## config.mk

```make
export PLATFORM = asap7
export DESIGN_NAME = rob_commit
export DESIGN_NICKNAME = d
export VERILOG_FILES = /design/src/rtl/rob_commit.sv
export SDC_FILE = /design/constraint.sdc
export NUM_CORES = 1
export LEC_CHECK = 0
export BUFFER_PORTS_ARGS = -buffer_cell BUFx2_ASAP7_75t_R
export CORE_MARGIN = 1.5
export CORE_UTILIZATION = 56
export CORNER = TC
export CTS_CLUSTER_DIAMETER = 5
export CTS_CLUSTER_SIZE = 24
export DETAILED_ROUTE_END_ITERATION = 8
export PLACE_DENSITY = 0.74
export SLEW_MARGIN = 10
export SYNTH_ARGS = -nofsm -noshare
export SYNTH_HDL_FRONTEND = slang
export SYNTH_SLANG_ARGS = --single-unit
```

## constraint.sdc

```tcl
# times in ps, capacitances in fF
create_clock -name clk1 -period 1127 [get_ports clk1]
set_input_delay 225.4 -clock clk1 [delete_from_list [all_inputs] [get_ports clk1]]
set_output_delay 225.4 -clock clk1 [all_outputs]
set_load 5 [all_outputs]
```

## src/rtl/rob_commit.sv

```systemverilog
// Reorder buffer: in-order allocate at tail, out-of-order CDB completion, in-order retire at head.
// Also provides a combinational operand lookup with CDB forwarding for dispatch.
module rob_commit #(
  parameter int unsigned DEPTH  = 8,
  parameter int unsigned TAG_W  = 3,
  parameter int unsigned DATA_W = 32,
  parameter int unsigned REG_W  = 4
) (
  input  logic              clk1,
  input  logic              rst,
  input  logic              alloc_valid,
  input  logic [REG_W-1:0]  alloc_dest,
  output logic              alloc_ready,
  output logic [TAG_W-1:0]  alloc_tag,
  input  logic              cdb_valid,
  input  logic [TAG_W-1:0]  cdb_tag,
  input  logic [DATA_W-1:0] cdb_data,
  input  logic [TAG_W-1:0]  lookup_tag,
  output logic              lookup_ready,
  output logic [DATA_W-1:0] lookup_data,
  output logic              commit_valid,
  output logic [REG_W-1:0]  commit_dest,
  output logic [DATA_W-1:0] commit_data,
  output logic [TAG_W:0]    count,
  output logic              empty
);

  localparam logic [TAG_W:0] FullCount = (TAG_W + 1)'(DEPTH);

  logic [DEPTH-1:0]  busy_q;
  logic [DEPTH-1:0]  done_q;
  logic [REG_W-1:0]  dest_q [DEPTH];
  logic [DATA_W-1:0] data_q [DEPTH];

  logic [TAG_W-1:0]  head_q;
  logic [TAG_W-1:0]  tail_q;
  logic [TAG_W:0]    count_q;
  logic [TAG_W:0]    count_d;

  logic              commit_valid_q;
  logic [REG_W-1:0]  commit_dest_q;
  logic [DATA_W-1:0] commit_data_q;

  logic fire;
  logic retire;
  logic cdb_wr;

  // No same-cycle bypass: a retiring slot is only offered the following cycle.
  assign alloc_ready = (count_q < FullCount);
  assign alloc_tag   = tail_q;
  assign fire        = alloc_valid && alloc_ready;
  assign retire      = busy_q[head_q] && done_q[head_q];
  assign cdb_wr      = cdb_valid && busy_q[cdb_tag] && !done_q[cdb_tag];

  assign count        = count_q;
  assign empty        = (count_q == '0);
  assign commit_valid = commit_valid_q;
  assign commit_dest  = commit_dest_q;
  assign commit_data  = commit_data_q;

  always_comb begin
    count_d = count_q;
    if (fire && !retire) begin
      count_d = count_q + 1'b1;
    end else if (retire && !fire) begin
      count_d = count_q - 1'b1;
    end
  end

  // Allocation, writeback and retire never touch the same slot in one cycle:
  // the tail slot is free when allocating, and the head slot is already done when retiring.
  always_ff @(posedge clk1) begin
    if (rst) begin
      busy_q         <= '0;
      done_q         <= '0;
      head_q         <= '0;
      tail_q         <= '0;
      count_q        <= '0;
      commit_valid_q <= 1'b0;
      commit_dest_q  <= '0;
      commit_data_q  <= '0;
    end else begin
      if (fire) begin
        busy_q[tail_q] <= 1'b1;
        done_q[tail_q] <= 1'b0;
        tail_q         <= tail_q + 1'b1;
      end
      if (cdb_wr) begin
        done_q[cdb_tag] <= 1'b1;
      end
      if (retire) begin
        busy_q[head_q] <= 1'b0;
        done_q[head_q] <= 1'b0;
        head_q         <= head_q + 1'b1;
        commit_dest_q  <= dest_q[head_q];
        commit_data_q  <= data_q[head_q];
      end
      // arf[0] is hardwired zero, so a dest-0 retire produces no write pulse.
      commit_valid_q <= retire && (dest_q[head_q] != '0);
      count_q        <= count_d;
    end
  end

  // Payload storage needs no reset; busy/done qualify every use.
  always_ff @(posedge clk1) begin
    if (!rst && fire) begin
      dest_q[tail_q] <= alloc_dest;
    end
    if (!rst && cdb_wr) begin
      data_q[cdb_tag] <= cdb_data;
    end
  end

  always_comb begin
    lookup_ready = 1'b0;
    lookup_data  = '0;
    if (busy_q[lookup_tag]) begin
      if (done_q[lookup_tag]) begin
        lookup_ready = 1'b1;
        lookup_data  = data_q[lookup_tag];
      end else begin
        lookup_ready = cdb_valid && (cdb_tag == lookup_tag);
        lookup_data  = cdb_data;
      end
    end
  end

endmodule

```

==> flow_results.org, run 1 <==
** Setup path
- Kind of end point of the critical path :: primary output
- Chain of cells forming the critical path :: BUFx8 -> BUFx10 -> OA211x2 -> OR3x1 -> OA211x2 -> AO21x1 -> AND2x2 -> BUFx2
- In this run the critical register-to-register path is launched from head_q[2]$_SDFFE_PP0P_.
- Number of cells traversed by the worst register-to-register path :: 7
- In this run the worst path has a maximum fanout of 166.
- At the worst endpoint, the required time is 902 ps.
- Cell at the slowest stage of the critical path :: BUFx10
- Counting stages on the worst path, the most repeated cell is OA211x2.
- By startpoint and endpoint, the worst setup path is classified as in -> out.
- Maximum cell stage delay along the critical path :: 85 ps
- In this run the critical register-to-register path is captured at commit_data[19]$_SDFFE_PP0P_.
- Worst Path Arrival :: 709 ps
- The number of buffers and inverters on the critical path is 3.
- Cell type group with the largest total delay on the critical path :: buffers and inverters
- STA classifies the critical path startpoint as an input port.
- Start point of the critical path :: lookup_tag[0]
- Worst R2R Setup Slack :: 621 ps

** Logic synthesis
- The synthesized netlist devotes 0.165% of its cell area to XOR and XNOR gates.
- Synthesis produced 2459 cells.
- Portion of synthesized cell area occupied by the leading cell type :: 35.3%
- Total number of yosys warnings :: 1
- In this run the mean area of a mapped cell was 0.119 µm².
- Summing the areas of all and, or, nand and nor instances in the mapped netlist gives 25.0% of the synthesized area.
- Of all cell types, the one taking the most synthesized area is DFFHQNx1.
- When the netlist entered floorplanning its net count stood at 2506.
- Counting distinct cell types in the post-synthesis netlist gives 40.
- Yosys reg bits :: 354
- By area, the combinational part of the netlist is dominated by compound AO/OA/AOI/OAI gates.
- Compound-Gate Fraction of Synth Area :: 28.2%
- Sequential cell area fraction in the yosys report :: 35.3%
- Leading post-synthesis cells by cell area :: DFFHQNx1 35%, OA211x2 12%, AO21x1 11%
- The cell area that synthesis handed to floorplanning was 292 µm².
- Fraction of the mapped netlist area in adder cells :: 0.0698%

** STA
- For the final database, setup skew stands at 11.2 ps.
- Pins Over Slew Limit :: 0
- Worst hold slack :: 60.5 ps
- The number of hold violations in the final report came to 0.
- For the pin with the worst max-slew slack, the measured transition is 316 ps.
- Setup repair after global routing left no endpoint under its margin.
- Max Fclk :: 1070 MHz
- Final setup violation count :: 0
- In the finished design, the share of the clock period the worst path needs comes to 82.9%.
- Time the final worst path needs with I/O delays and setup :: 934 ps
- The worst pin sits at a relative slew slack of 1.30%.
- Fin Setup TNS :: 0 ps

** Min path
- The worst hold path belongs to the class reg -> reg.
- The path with the worst hold slack has its endpoint at busy_q[2]$_SDFF_PP0_.
- The startpoint identified for the worst hold timing path is busy_q[2]$_SDFF_PP0_.
- Counting instances, the worst hold path has a depth of 1.

** Floorplan
- The floorplan step defined a die boundary enclosing 668 µm².
- Die boundary height :: 25.9 µm
- Row Count :: 84
- Number of placed I/O pins :: 125
- Measured along the x axis, the die boundary spans 25.9 µm.
- Initial cell density of the core :: 56.6%
- Placeable core region :: 517 µm²

** Final layout
- ANT cells :: 0
- Area taken by multi-input logic gates :: 156 µm²
- Summing all non-filler instances in the final layout gives an area of 309 µm².
- Sequential standard cell area :: 103 µm²
- Share of final-layout standard cells stronger than drive strength 1 :: 30.4%
- P&R area growth vs syn :: 5.79%
- Total number of nets in the final design :: 2462
- Number of filler instances in the final layout :: 2683

** Placed design
- Placed cell areas :: 286 µm²
- Summed over all nets, the half-perimeter wirelength after detailed placement is 3810 µm.
- PortBufs :: 124
- The congestion estimate from routability-driven global placement came to 0.590.

** Status
- Run status :: complete, no violations

** Power and ir drop
- Power per standard cell area :: 4120 mW/mm²
- In this run the static leakage power is 286 nW.
- Summing internal, switching and leakage power gives 1.27 mW.
- Highest ir drop seen on vdd :: 0.00145 V

** Routing
- Dividing the detail-routed wire length by the instance count gives 2.53 µm.
- After detailed routing, the number of remaining DRC violations is 0.
- Drt first-iter violations :: 529
- The first detailed-routing pass took 4 iterations.
- Total detailed-routing wirelength :: 6640 µm
- Summing over every cut layer, the via total after detailed routing is 21266.
- Routed via count divided by cell count :: 8.11
- Once detail routing completed, the nets flagged for antenna violations numbered 0.

** Global route
- The first global-routing pass estimated 10100 µm of wire.
- Overall Global Routing Usage :: 11.6%
- Maximum number of pins on one net before global-route repair :: 167
- Summed over all layers, the global routing overflow is 0.
- The via count of the first global-routing pass came to 18894.

** Clock tree
- Clock tree from TritonCTS :: built
- Clock buffer count from CTS :: 46
- The clock drives 354 sinks.
- Clock latency on the worst-skew pair :: 101 ps
- In this run the clock root is driven by a BUFx8.
- Cells resized by post-CTS repair :: 0
- Hold buffers post-CTS :: 0
- Total setup buffers inserted after CTS :: 0
- The longest clock path from root to sink contains 3 buffers.
- After clock tree synthesis, the clock-pin slew on the worst setup and hold paths is 15 ps.
- Depth of the CTS H-tree :: 2

** Flow run
- Max Cap Violations :: 0
[cells in the mapped netlist]
library cell / count
AND2x2: 60
AND3x1: 15
AND3x4: 1
AND4x1: 9
AND4x2: 1
AND5x1: 1
AO21x1: 366
AO21x2: 28
AO221x1: 1
AO22x1: 1
AO32x1: 1
AOI211x1: 4
AOI21x1: 5
AOI221x1: 3
BUFx12f: 21
BUFx2: 170
BUFx3: 27
BUFx4f: 3
BUFx6f: 14
DFFHQNx1: 354
FAx1: 1
INVx1: 232
INVx2: 1
INVx3: 1
NAND2x1: 321
NAND2x2: 1
NAND3x2: 1
NOR2x1: 272
NOR3x1: 3
OA211x2: 312
OA21x2: 80
OA22x2: 2
OA31x2: 1
OAI21x1: 1
OAI22x1: 1
OR2x2: 20
OR3x1: 118
OR3x2: 1
OR4x1: 2
XNOR2x2: 3
[metrics by stage]
stage | instances | setup WS [ps] | utilization (%)
finish | 2621 | 193 | 59.9
global route | 2621 | 233 | 59.9
CTS | 2621 | 268 | 59.9
detailed placement | 2535 | 268 | 55.3
global placement | 2535 | 278 | 55.3
floorplan | 2459 | 422 | -
[layout make-up]
class	instances	share of cell area [%]
multi-input cells	1636	50.5
flip-flops and latches	354	33.4
clock buffers	57	5.42
repair buffers	143	3.64
inverters	234	3.33
clock inverters	29	2.13
well taps	168	1.58
[layout by cell type, fill, tap and decap left out, types with 2 or more instances in the layout]
master,n
OR3x1,118
OR2x2,20
XNOR2x2,3
INVx1,231
AO21x2,28
CKINVDCx8,3
AO21x1,366
BUFx3,12
BUFx16f,41
BUFx24,4
NOR2x1,272
DFFHQNx1,352
NAND2x1,321
INVx2,2
OA211x2,312
INVx6,5
OA21x2,80
AND3x1,15
CKINVDCx5p33,3
BUFx2,125
INVx3,5
AND4x1,9
AOI21x1,5
OR4x1,2
INVx5,5
AND2x2,60
AOI221x1,3
NOR3x1,3
DFFHQNx3,2
BUFx4f,2
OA22x2,2
BUFx6f,6
BUFx8,6
CKINVDCx10,4
BUFx10,4
AOI211x1,4
[where the power goes]
group / internal, mW / switching, mW
logic: 0.126 / 0.0944
clock network: 0.338 / 0.213
registers: 0.456 / 0.0471
total: 0.920 / 0.354
[worst max path at each step]
| stage | endpoint | slack (ps) | depth (start not counted) |
|---|---|---|---|
| 3_3_place_gp | lookup_data[11] | 278 | 9 |
| 2_1_floorplan | lookup_data[22] | 422 | 10 |
| 4_1_cts | lookup_data[11] | 268 | 9 |
| 3_5_place_dp | lookup_data[11] | 268 | 9 |
| 5_1_grt | lookup_data[24] | 233 | 8 |
| 6_report | lookup_data[24] | 193 | 8 |
[sequential cells by signal, summed over array words and instances (netlist names), named ones only]
register	count
data_q	256
commit_data	32
dest_q	32
busy_q	8
done_q	8
commit_dest	4
count	4
alloc_tag	3
head_q	3
commit_valid	1
[kinds of logic (layout without fill, tap and decap cells)]
family / count (synthesis) / in the layout
AO/OA/AOI/OAI: 806 / 806
AND/OR/NAND/NOR: 826 / 826
flip-flops: 354 / 354
XOR/XNOR: 3 / 3
adder cells (fa/ha/maj): 1 / 1
buffers and inverters: 469 / 463
[per-layer routing]
layer | wire length [µm] | global-route usage (%) | up-vias
M3 | 3050 | 22.7 | 1485
M7 | 0 | 0 | -
M5 | 178 | 2.49 | 0
M4 | 815 | 2.43 | 170
M2 | 2600 | 29.1 | 11455
M6 | 0 | 0 | 0
M1 | - | - | 8156
(Power assumes the default switching activity.)
==> run 2, diff against run 1 <==
--- a/config.mk
+++ b/config.mk
@@ -12,7 +12,7 @@
 export CTS_CLUSTER_DIAMETER = 5
 export CTS_CLUSTER_SIZE = 24
 export DETAILED_ROUTE_END_ITERATION = 8
-export PLACE_DENSITY = 0.74
+export PLACE_DENSITY = 0.77
 export SLEW_MARGIN = 10
 export SYNTH_ARGS = -nofsm -noshare
 export SYNTH_HDL_FRONTEND = slang
==> constraint.sdc (replaced) <==
# times in ps, capacitances in fF
create_clock -name clk1 -period 840 [get_ports clk1]
set_input_delay 168 -clock clk1 [delete_from_list [all_inputs] [get_ports clk1]]
set_output_delay 168 -clock clk1 [all_outputs]
set_load 5 [all_outputs]
==> run 2 against run 1 <==
Net effect: power rose by 33%; register-to-register slack got worse by 360 ps; clock skew fell by 1.6 ps.
==> flow_results.org, run 2 (synthesis results as in run 1) <==
** Status
- The flow ran to the end, and the final reports show no timing, DRC or antenna violations.

** Floorplan
- The initial core utilization came to 56.6% (unchanged).
- The number of rows in the core area was 84 (unchanged).
- The overall die height is 25.9 µm (unchanged).
- Number of placed I/O pins :: 125 (unchanged)
- Die Area :: 668 µm² (unchanged)
- Die extent in x :: 25.9 µm (unchanged)
- The area of the core came to 517 µm² (unchanged).

** Min path
- In this run the most critical hold path is launched from busy_q[2]$_SDFF_PP0_.
- Path type of the worst min-delay path :: reg -> reg

** STA
- Worst Skew :: 9.57 ps (-1.60 ps)
- Max transition margin :: 17.8% (+16 points)
- Period Utilization, post-route :: 88.9%
- The count of pins over their slew limit is 0 (unchanged).
- Final setup violation count :: 0 (unchanged)
- Setup repair after global routing left no endpoint under its margin.
- Time the final worst path needs with I/O delays and setup :: 747 ps
- Fin Setup TNS :: 0 ps (unchanged)
- The number of hold violations in the final report came to 0 (unchanged).
- The transition time of the tightest slew-check pin was 263 ps (-52.7 ps).
- Static timing analysis puts the maximum clock frequency at 1340 MHz.

** Setup path
- Start point of the critical path :: lookup_tag[0]
- Cell type group with the largest total delay on the critical path :: buffers and inverters
- Crit path top cell by count :: OA211x2
- The buffers plus inverters on the worst setup path was 3 (unchanged).
- Start-to-end type of the worst setup path :: in -> out
- The maximum fanout along the worst path was 98 (-41%).
- Worst Path Arrival :: 579 ps (-130 ps)
- The startpoint identified for the worst register-to-register timing path is head_q[0]$_SDFFE_PP0P_.
- Walking the worst path, the cells encountered are BUFx8 -> BUFx6f -> NAND2x1 -> OA211x2 -> OR3x1 -> OA211x2 -> AO21x1 -> AND2x2 -> BUFx2.
- The slowest stage of the critical path belongs to the cell BUFx6f.
- The biggest cell delay along the critical path was 93 ps (+7 ps).
- The required time of the worst setup path came to 672 ps (-230 ps).
- STA classifies the critical path endpoint as a primary output.
- The worst setup path is launched from an input port.

** Routing
- Total number of vias :: 21438 (+0.81%)
- The via density per instance came to 8.18 (+0.85%).
- Post-DR wirelength/cell :: 2.55 µm (+0.79%)
- The detailed-router iteration count before antenna repair was 4 (unchanged).
- The antenna violation net count after detailed routing is 0 (unchanged).
- Residual DRC count :: 0 (unchanged)
- The final wirelength is 6690 µm (+0.75%).
- Drt first-iter violations :: 551 (+4.2%)

** Power and ir drop
- The total power is 1.70 mW (+33%).
- The power density of the placed cells came to 5480 mW/mm² (+33%).
- The standby leakage power came to 285 nW (-0.30%).
- Highest ir drop seen on vdd :: 0.00189 V (+31%)

** Placed design
- Placed wire-length estimate after detailed placement :: 3940 µm (+3.5%)
- PortBufs :: 124 (unchanged)
- Placed cell areas :: 286 µm² (about the same)
- The final weighted congestion of routability-driven global placement came to 0.570 (-3.4%).

** Global route
- The leftover overflow at the end of global routing was 0 (unchanged).
- The largest net degree at the start of global routing came to 99 (-41%).
- The first-pass GRT wire length was 10100 µm (-0.21%).
- The via count of the first global-routing pass came to 18948 (+0.29%).
- Overall Global Routing Usage :: 11.7% (+0.031 points)

** Final layout
- Most flop-heavy register :: data_q
- The number of nets at the end of the flow is 2465 (+0.12%).
- Post-route cell area :: 310 µm² (+0.20%)
- Area taken by multi-input logic gates :: 156 µm² (unchanged)
- Flip-flop count of the largest register, all copies and words added :: 256 (unchanged)
- P&R area growth vs syn :: 6.00%
- Number of filler instances in the final layout :: 2601 (-3.1%)
- The library cell used most frequently in the layout, excluding fill and tap cells, is AO21x1.
- Sequential standard cell area :: 103 µm² (unchanged)
- The fraction of final layout cells with drive strength greater than 1 is 30.3% (about the same).
- ANT cells :: 0 (unchanged)
- Highest-count cells in the layout ignoring fill and taps :: 366 x AO21x1, 352 x DFFHQNx1, 321 x NAND2x1

** Clock tree
- The number of H-tree levels was 2 (unchanged).
- Clock sink total :: 354 (unchanged)
- TritonCTS built the clock tree.
- Clock buffer count from CTS :: 46 (unchanged)
- The clock tree buffer depth is 3 (unchanged).
- The number of buffers inserted by hold repair at cts came to 0 (unchanged).
- The clock latency of the later-clocked register in the worst-skew pair came to 97 ps (-4 ps).
- The post-cts repair resize count is 0 (unchanged).
- Clock-pin slew reported for the worst setup and hold paths after clock tree synthesis :: 12 ps (-3 ps)
- Total setup buffers inserted after CTS :: 0 (unchanged)
- Master cell of the clock root buffer :: BUFx8

** Flow run
- Max Cap Violations :: 0 (unchanged)
==> run 2: cell type report <==
cell class | instances | area share, %
clock buffer | 55 | 5.39
clock inverter | 27 | 2.29
inverter | 234 | 3.32
multi-input combinational | 1636 | 50.4
sequential | 354 | 33.3
tap | 168 | 1.58
timing repair buffer | 146 | 3.68
==> run 2: path summary, 6_finish.rpt <==
check	to	slack [ps]	cells after the start
setup / recovery	lookup_data[19]	93	9
hold / removal	busy_q[2]$_SDFF_PP0_	63	1
setup reg to reg	commit_data[11]$_SDFFE_PP0P_	260	7
hold reg to reg	busy_q[2]$_SDFF_PP0_	63	1
==> run 2: metrics by stage <==
| step | setup WS [ps] | utilization (%) | hold slack, ps | instances |
|---|---|---|---|---|
| 6_report | 93.5 | 60.0 | 62.6 | 2620 |
| 3_5_place_dp | 124 | 55.4 | 61.1 | 2538 |
| 2_1_floorplan | 250 | - | 56.9 | 2459 |
| 4_1_cts | 120 | 60.0 | 61.4 | 2620 |
| 5_1_grt | 98.4 | 60.0 | 64.1 | 2620 |
| 3_3_place_gp | 127 | 55.4 | 59.5 | 2538 |
==> run 2: report_power, final <==
| group | switching, mW | internal (mW) | leakage, nW |
|---|---|---|---|
| Clock | 0.278 | 0.450 | 31.1 |
| Sequential | 0.0637 | 0.612 | 77.9 |
| Combinational | 0.127 | 0.169 | 176 |
| Total | 0.469 | 1.23 | 285 |
==> run 2: layer usage <==
layer	share of wire [%]	vias up	track usage (%)	wire length (µm)
M1	-	8158	-	-
M2	37	11604	28.4	2480
M5	2.6	2	2.16	173
M7	0	-	0	0
M3	48	1520	23.8	3220
M4	12	154	2.27	820
M6	0.030	0	0	2
==> run 3, diff against run 2 <==
--- a/config.mk
+++ b/config.mk
@@ -5,7 +5,7 @@
 export SDC_FILE = /design/constraint.sdc
 export NUM_CORES = 1
 export LEC_CHECK = 0
-export BUFFER_PORTS_ARGS = -buffer_cell BUFx2_ASAP7_75t_R
+export BUFFER_PORTS_ARGS = -buffer_cell BUFx3_ASAP7_75t_R
 export CORE_MARGIN = 1.5
 export CORE_UTILIZATION = 56
 export CORNER = TC
==> constraint.sdc (replaced) <==
# times in ps, capacitances in fF
create_clock -name clk1 -period 650 [get_ports clk1]
set_input_delay 130 -clock clk1 [delete_from_list [all_inputs] [get_ports clk1]]
set_output_delay 130 -clock clk1 [all_outputs]
set_load 5 [all_outputs]
==> run 3 against run 2 <==
Net effect: die area unchanged; utilization rose by 0.58 points; register-to-register slack worse by 99 ps; clock skew up 0.76 ps.
==> flow_results.org, run 3 (synthesis results as in run 1) <==
** Final layout
- Total number of nets in the final design :: 2475 (+0.41%)
- Share of final-layout standard cells stronger than drive strength 1 :: 30.7% (+0.34 points)
- Number of standard cells in the final layout excluding fillers :: 2632 (+0.46%)
- The cell area after layout was 313 µm² (+0.97%).
- Most frequent standard cell in the layout excluding fill and tap cells :: AO21x1
- ANT cells :: 0 (unchanged)
- data_q holds more flip-flops than any other register.
- Highest-count cells in the layout ignoring fill and taps :: 366 x AO21x1, 352 x DFFHQNx1, 321 x NAND2x1
- Flip-flop count of the largest register, all copies and words added :: 256 (unchanged)
- Number of filler instances in the final layout :: 2603 (+0.077%)
- From synthesis to final layout, the design area changed by 7.03%.

** Status
- Run status :: complete, no violations

** STA
- The number of hold violations in the final report came to 0 (unchanged).
- The routed design could run at a clock period as short as 613 ps.
- The transition time of the tightest slew-check pin came to 218 ps (-45.1 ps).
- Setup repair after global routing missed its margin :: no
- The total negative setup slack was 0 ps (unchanged).
- The worst-case headroom to the max-slew limit is 31.9% (+14 points).
- The count of endpoints failing setup in the final report was 0 (unchanged).
- The setup skew after layout came to 10.3 ps (+0.761 ps).
- For this run, the top clock speed supported by timing is 1630 MHz.
- Period Utilization, post-route :: 94.3%
- Pins Over Slew Limit :: 0 (unchanged)

** Clock tree
- Clock sink total :: 354 (unchanged)
- Clock-pin slew reported for the worst setup and hold paths after clock tree synthesis :: 12 ps (about the same)
- Depth of the CTS H-tree :: 2 (unchanged)
- The number of buffers created by CTS is 48 (+4.3%).
- Master cell of the clock root buffer :: BUFx8
- The number of buffers inserted to repair setup after CTS is 0 (unchanged).
- Clock tree from TritonCTS :: built
- The number of buffers inserted by hold repair at cts was 0 (unchanged).
- The clock latency of the later-clocked register in the worst-skew pair is 98 ps (about the same).
- The post-cts repair resize count was 0 (unchanged).
- The clock tree buffer depth came to 3 (unchanged).

** Power and ir drop
- Power per standard cell area :: 7230 mW/mm² (+32%)
- P_leak :: 297 nW (+4.2%)
- Highest ir drop seen on vdd :: 0.00238 V (+26%)

** Routing
- Drt first-iter violations :: 490 (-11%)
- The final routed DRC violation total was 0 (unchanged).
- The antenna violation net count after detailed routing is 0 (unchanged).
- The routed length on M3 came to 3220 µm (about the same).
- Detailed-routing wirelength on M2 :: 2480 µm (+0.12%)
- The detailed-router iteration count before antenna repair came to 4 (unchanged).
- Post-DR wirelength/cell :: 2.53 µm (-0.90%)
- The total via count after detailed routing is 21289 (-0.70%).
- Routed via count divided by cell count :: 8.09 (-1.1%)
- M4 WL post-DR :: 796 µm (-2.9%)
- Total detailed-routing wirelength :: 6660 µm (-0.45%)

** Floorplan
- Initial cell density of the core :: 56.6% (unchanged)
- Number of placed I/O pins :: 125 (unchanged)
- The die outline width was 25.9 µm (unchanged).
- The area of the core was 517 µm² (unchanged).
- The overall die height came to 25.9 µm (unchanged).
- Row Count :: 84 (unchanged)
- Die Area :: 668 µm² (unchanged)

** Global route
- The via count of the first global-routing pass was 18999 (+0.27%).
- Leftover overflow at the end of global routing :: 0 (unchanged)
- The largest net degree at the start of global routing is 116 (+17%).
- Overall Global Routing Usage :: 11.6% (-0.033 points)
- The first-pass GRT wire length came to 10100 µm (about the same).

** Setup path
- The worst setup path is launched from an input port.
- In this run the critical register-to-register path is captured at commit_data[17]$_SDFFE_PP0P_.
- Cell at the slowest stage of the critical path :: OA211x2
- The setup slack of the most critical reg-to-reg path is 161 ps (-99 ps).
- Traced cell by cell, the critical path runs through BUFx8 -> INVx1 -> OA211x2 -> OR3x1 -> AND2x2 -> OA211x2 -> AO21x1 -> AND2x2 -> BUFx3.
- Maximum fanout along the worst path :: 33 (-66%)
- STA classifies the critical path endpoint as a primary output.
- The biggest cell delay along the critical path is 73 ps (-20 ps).
- The worst reg2reg path depth was 6 (-1).
- The worst setup path is of the in -> out kind.
- Worst endpoint required time :: 520 ps (-152 ps)
- The data arrival at the endpoint of the critical path was 483 ps (-96 ps).
- RR Startpoint :: head_q[2]$_SDFFE_PP0P_

** Placed design
- Routability congestion estimate from global placement :: 0.565 (-0.81%)
- Placed cell areas :: 289 µm² (+1.1%)
- The number of buffers inserted by port buffering is 124 (unchanged).
- Post-Place Cells :: 2546 (+0.32%)
- The placed wire-length estimate was 4060 µm (+3.0%).

** Min path
- The instance count along the most critical hold path was 2 (+1).
- Min-delay src :: cdb_data[22]
- Endpoint with the worst hold slack :: data_q[7][22]$_DFFE_PP_
- The tightest min-delay check is of the in -> reg type.

** Flow run
- Max Cap Violations :: 0 (unchanged)
[run 3: layer usage]
metal / vias up / share of wire, % / GRT usage, %
M4: 173 / 12 / 2.66
M6: 0 / 0 / 0
M7: - / 0 / 0
M5: 0 / 2.5 / 2.16
M1: 8180 / - / -
M3: 1395 / 48 / 24.0
M2: 11541 / 37 / 27.6
[run 3: per-stage QoR]
stage               worst slack (ps)  total power [mW]  utilization, %  hold WS, ps
floorplan                        136              1.23               -         56.9
global placement                56.9              1.27            56.0         61.6
detailed placement              50.8              1.27            56.0         62.6
CTS                             49.5              2.26            60.6         57.9
global route                    27.4              2.32            60.6         56.9
finish                          37.2              2.26            60.6         62.5
[run 3: worst max-delay path: cells and delay by family]
family,cells,cell delay (ps)
and+or+nand+nor,3,115
buffers and inverters,3,74
AOI/OAI and AO/OA,3,139
[run 3: power breakdown]
part	total, mW	switching (mW)	internal, mW
logic	0.390	0.167	0.223
registers	0.874	0.0826	0.791
clock network	0.999	0.344	0.655
total	2.26	0.594	1.67
[run 3: area by class of cell]
cell class	count	area, µm²	area share (%)
Multi-Input combinational cell	1636	156	49.9
Tap cell	168	4.90	1.57
Clock inverter	22	4.36	1.39
Timing Repair Buffer	154	14.6	4.65
Inverter	234	10.3	3.29
Clock buffer	64	19.3	6.18
Sequential cell	354	103	33.0
[run 3: how the worst max path moves through the flow]
stage / startpoint / cells after the start / endpoint
6_report: lookup_tag[0] / 9 / lookup_data[20]
5_1_grt: lookup_tag[0] / 9 / lookup_data[20]
4_1_cts: lookup_tag[0] / 9 / lookup_data[20]
3_5_place_dp: lookup_tag[0] / 9 / lookup_data[20]
3_3_place_gp: lookup_tag[0] / 9 / lookup_data[22]
2_1_floorplan: lookup_tag[1] / 10 / lookup_data[22]
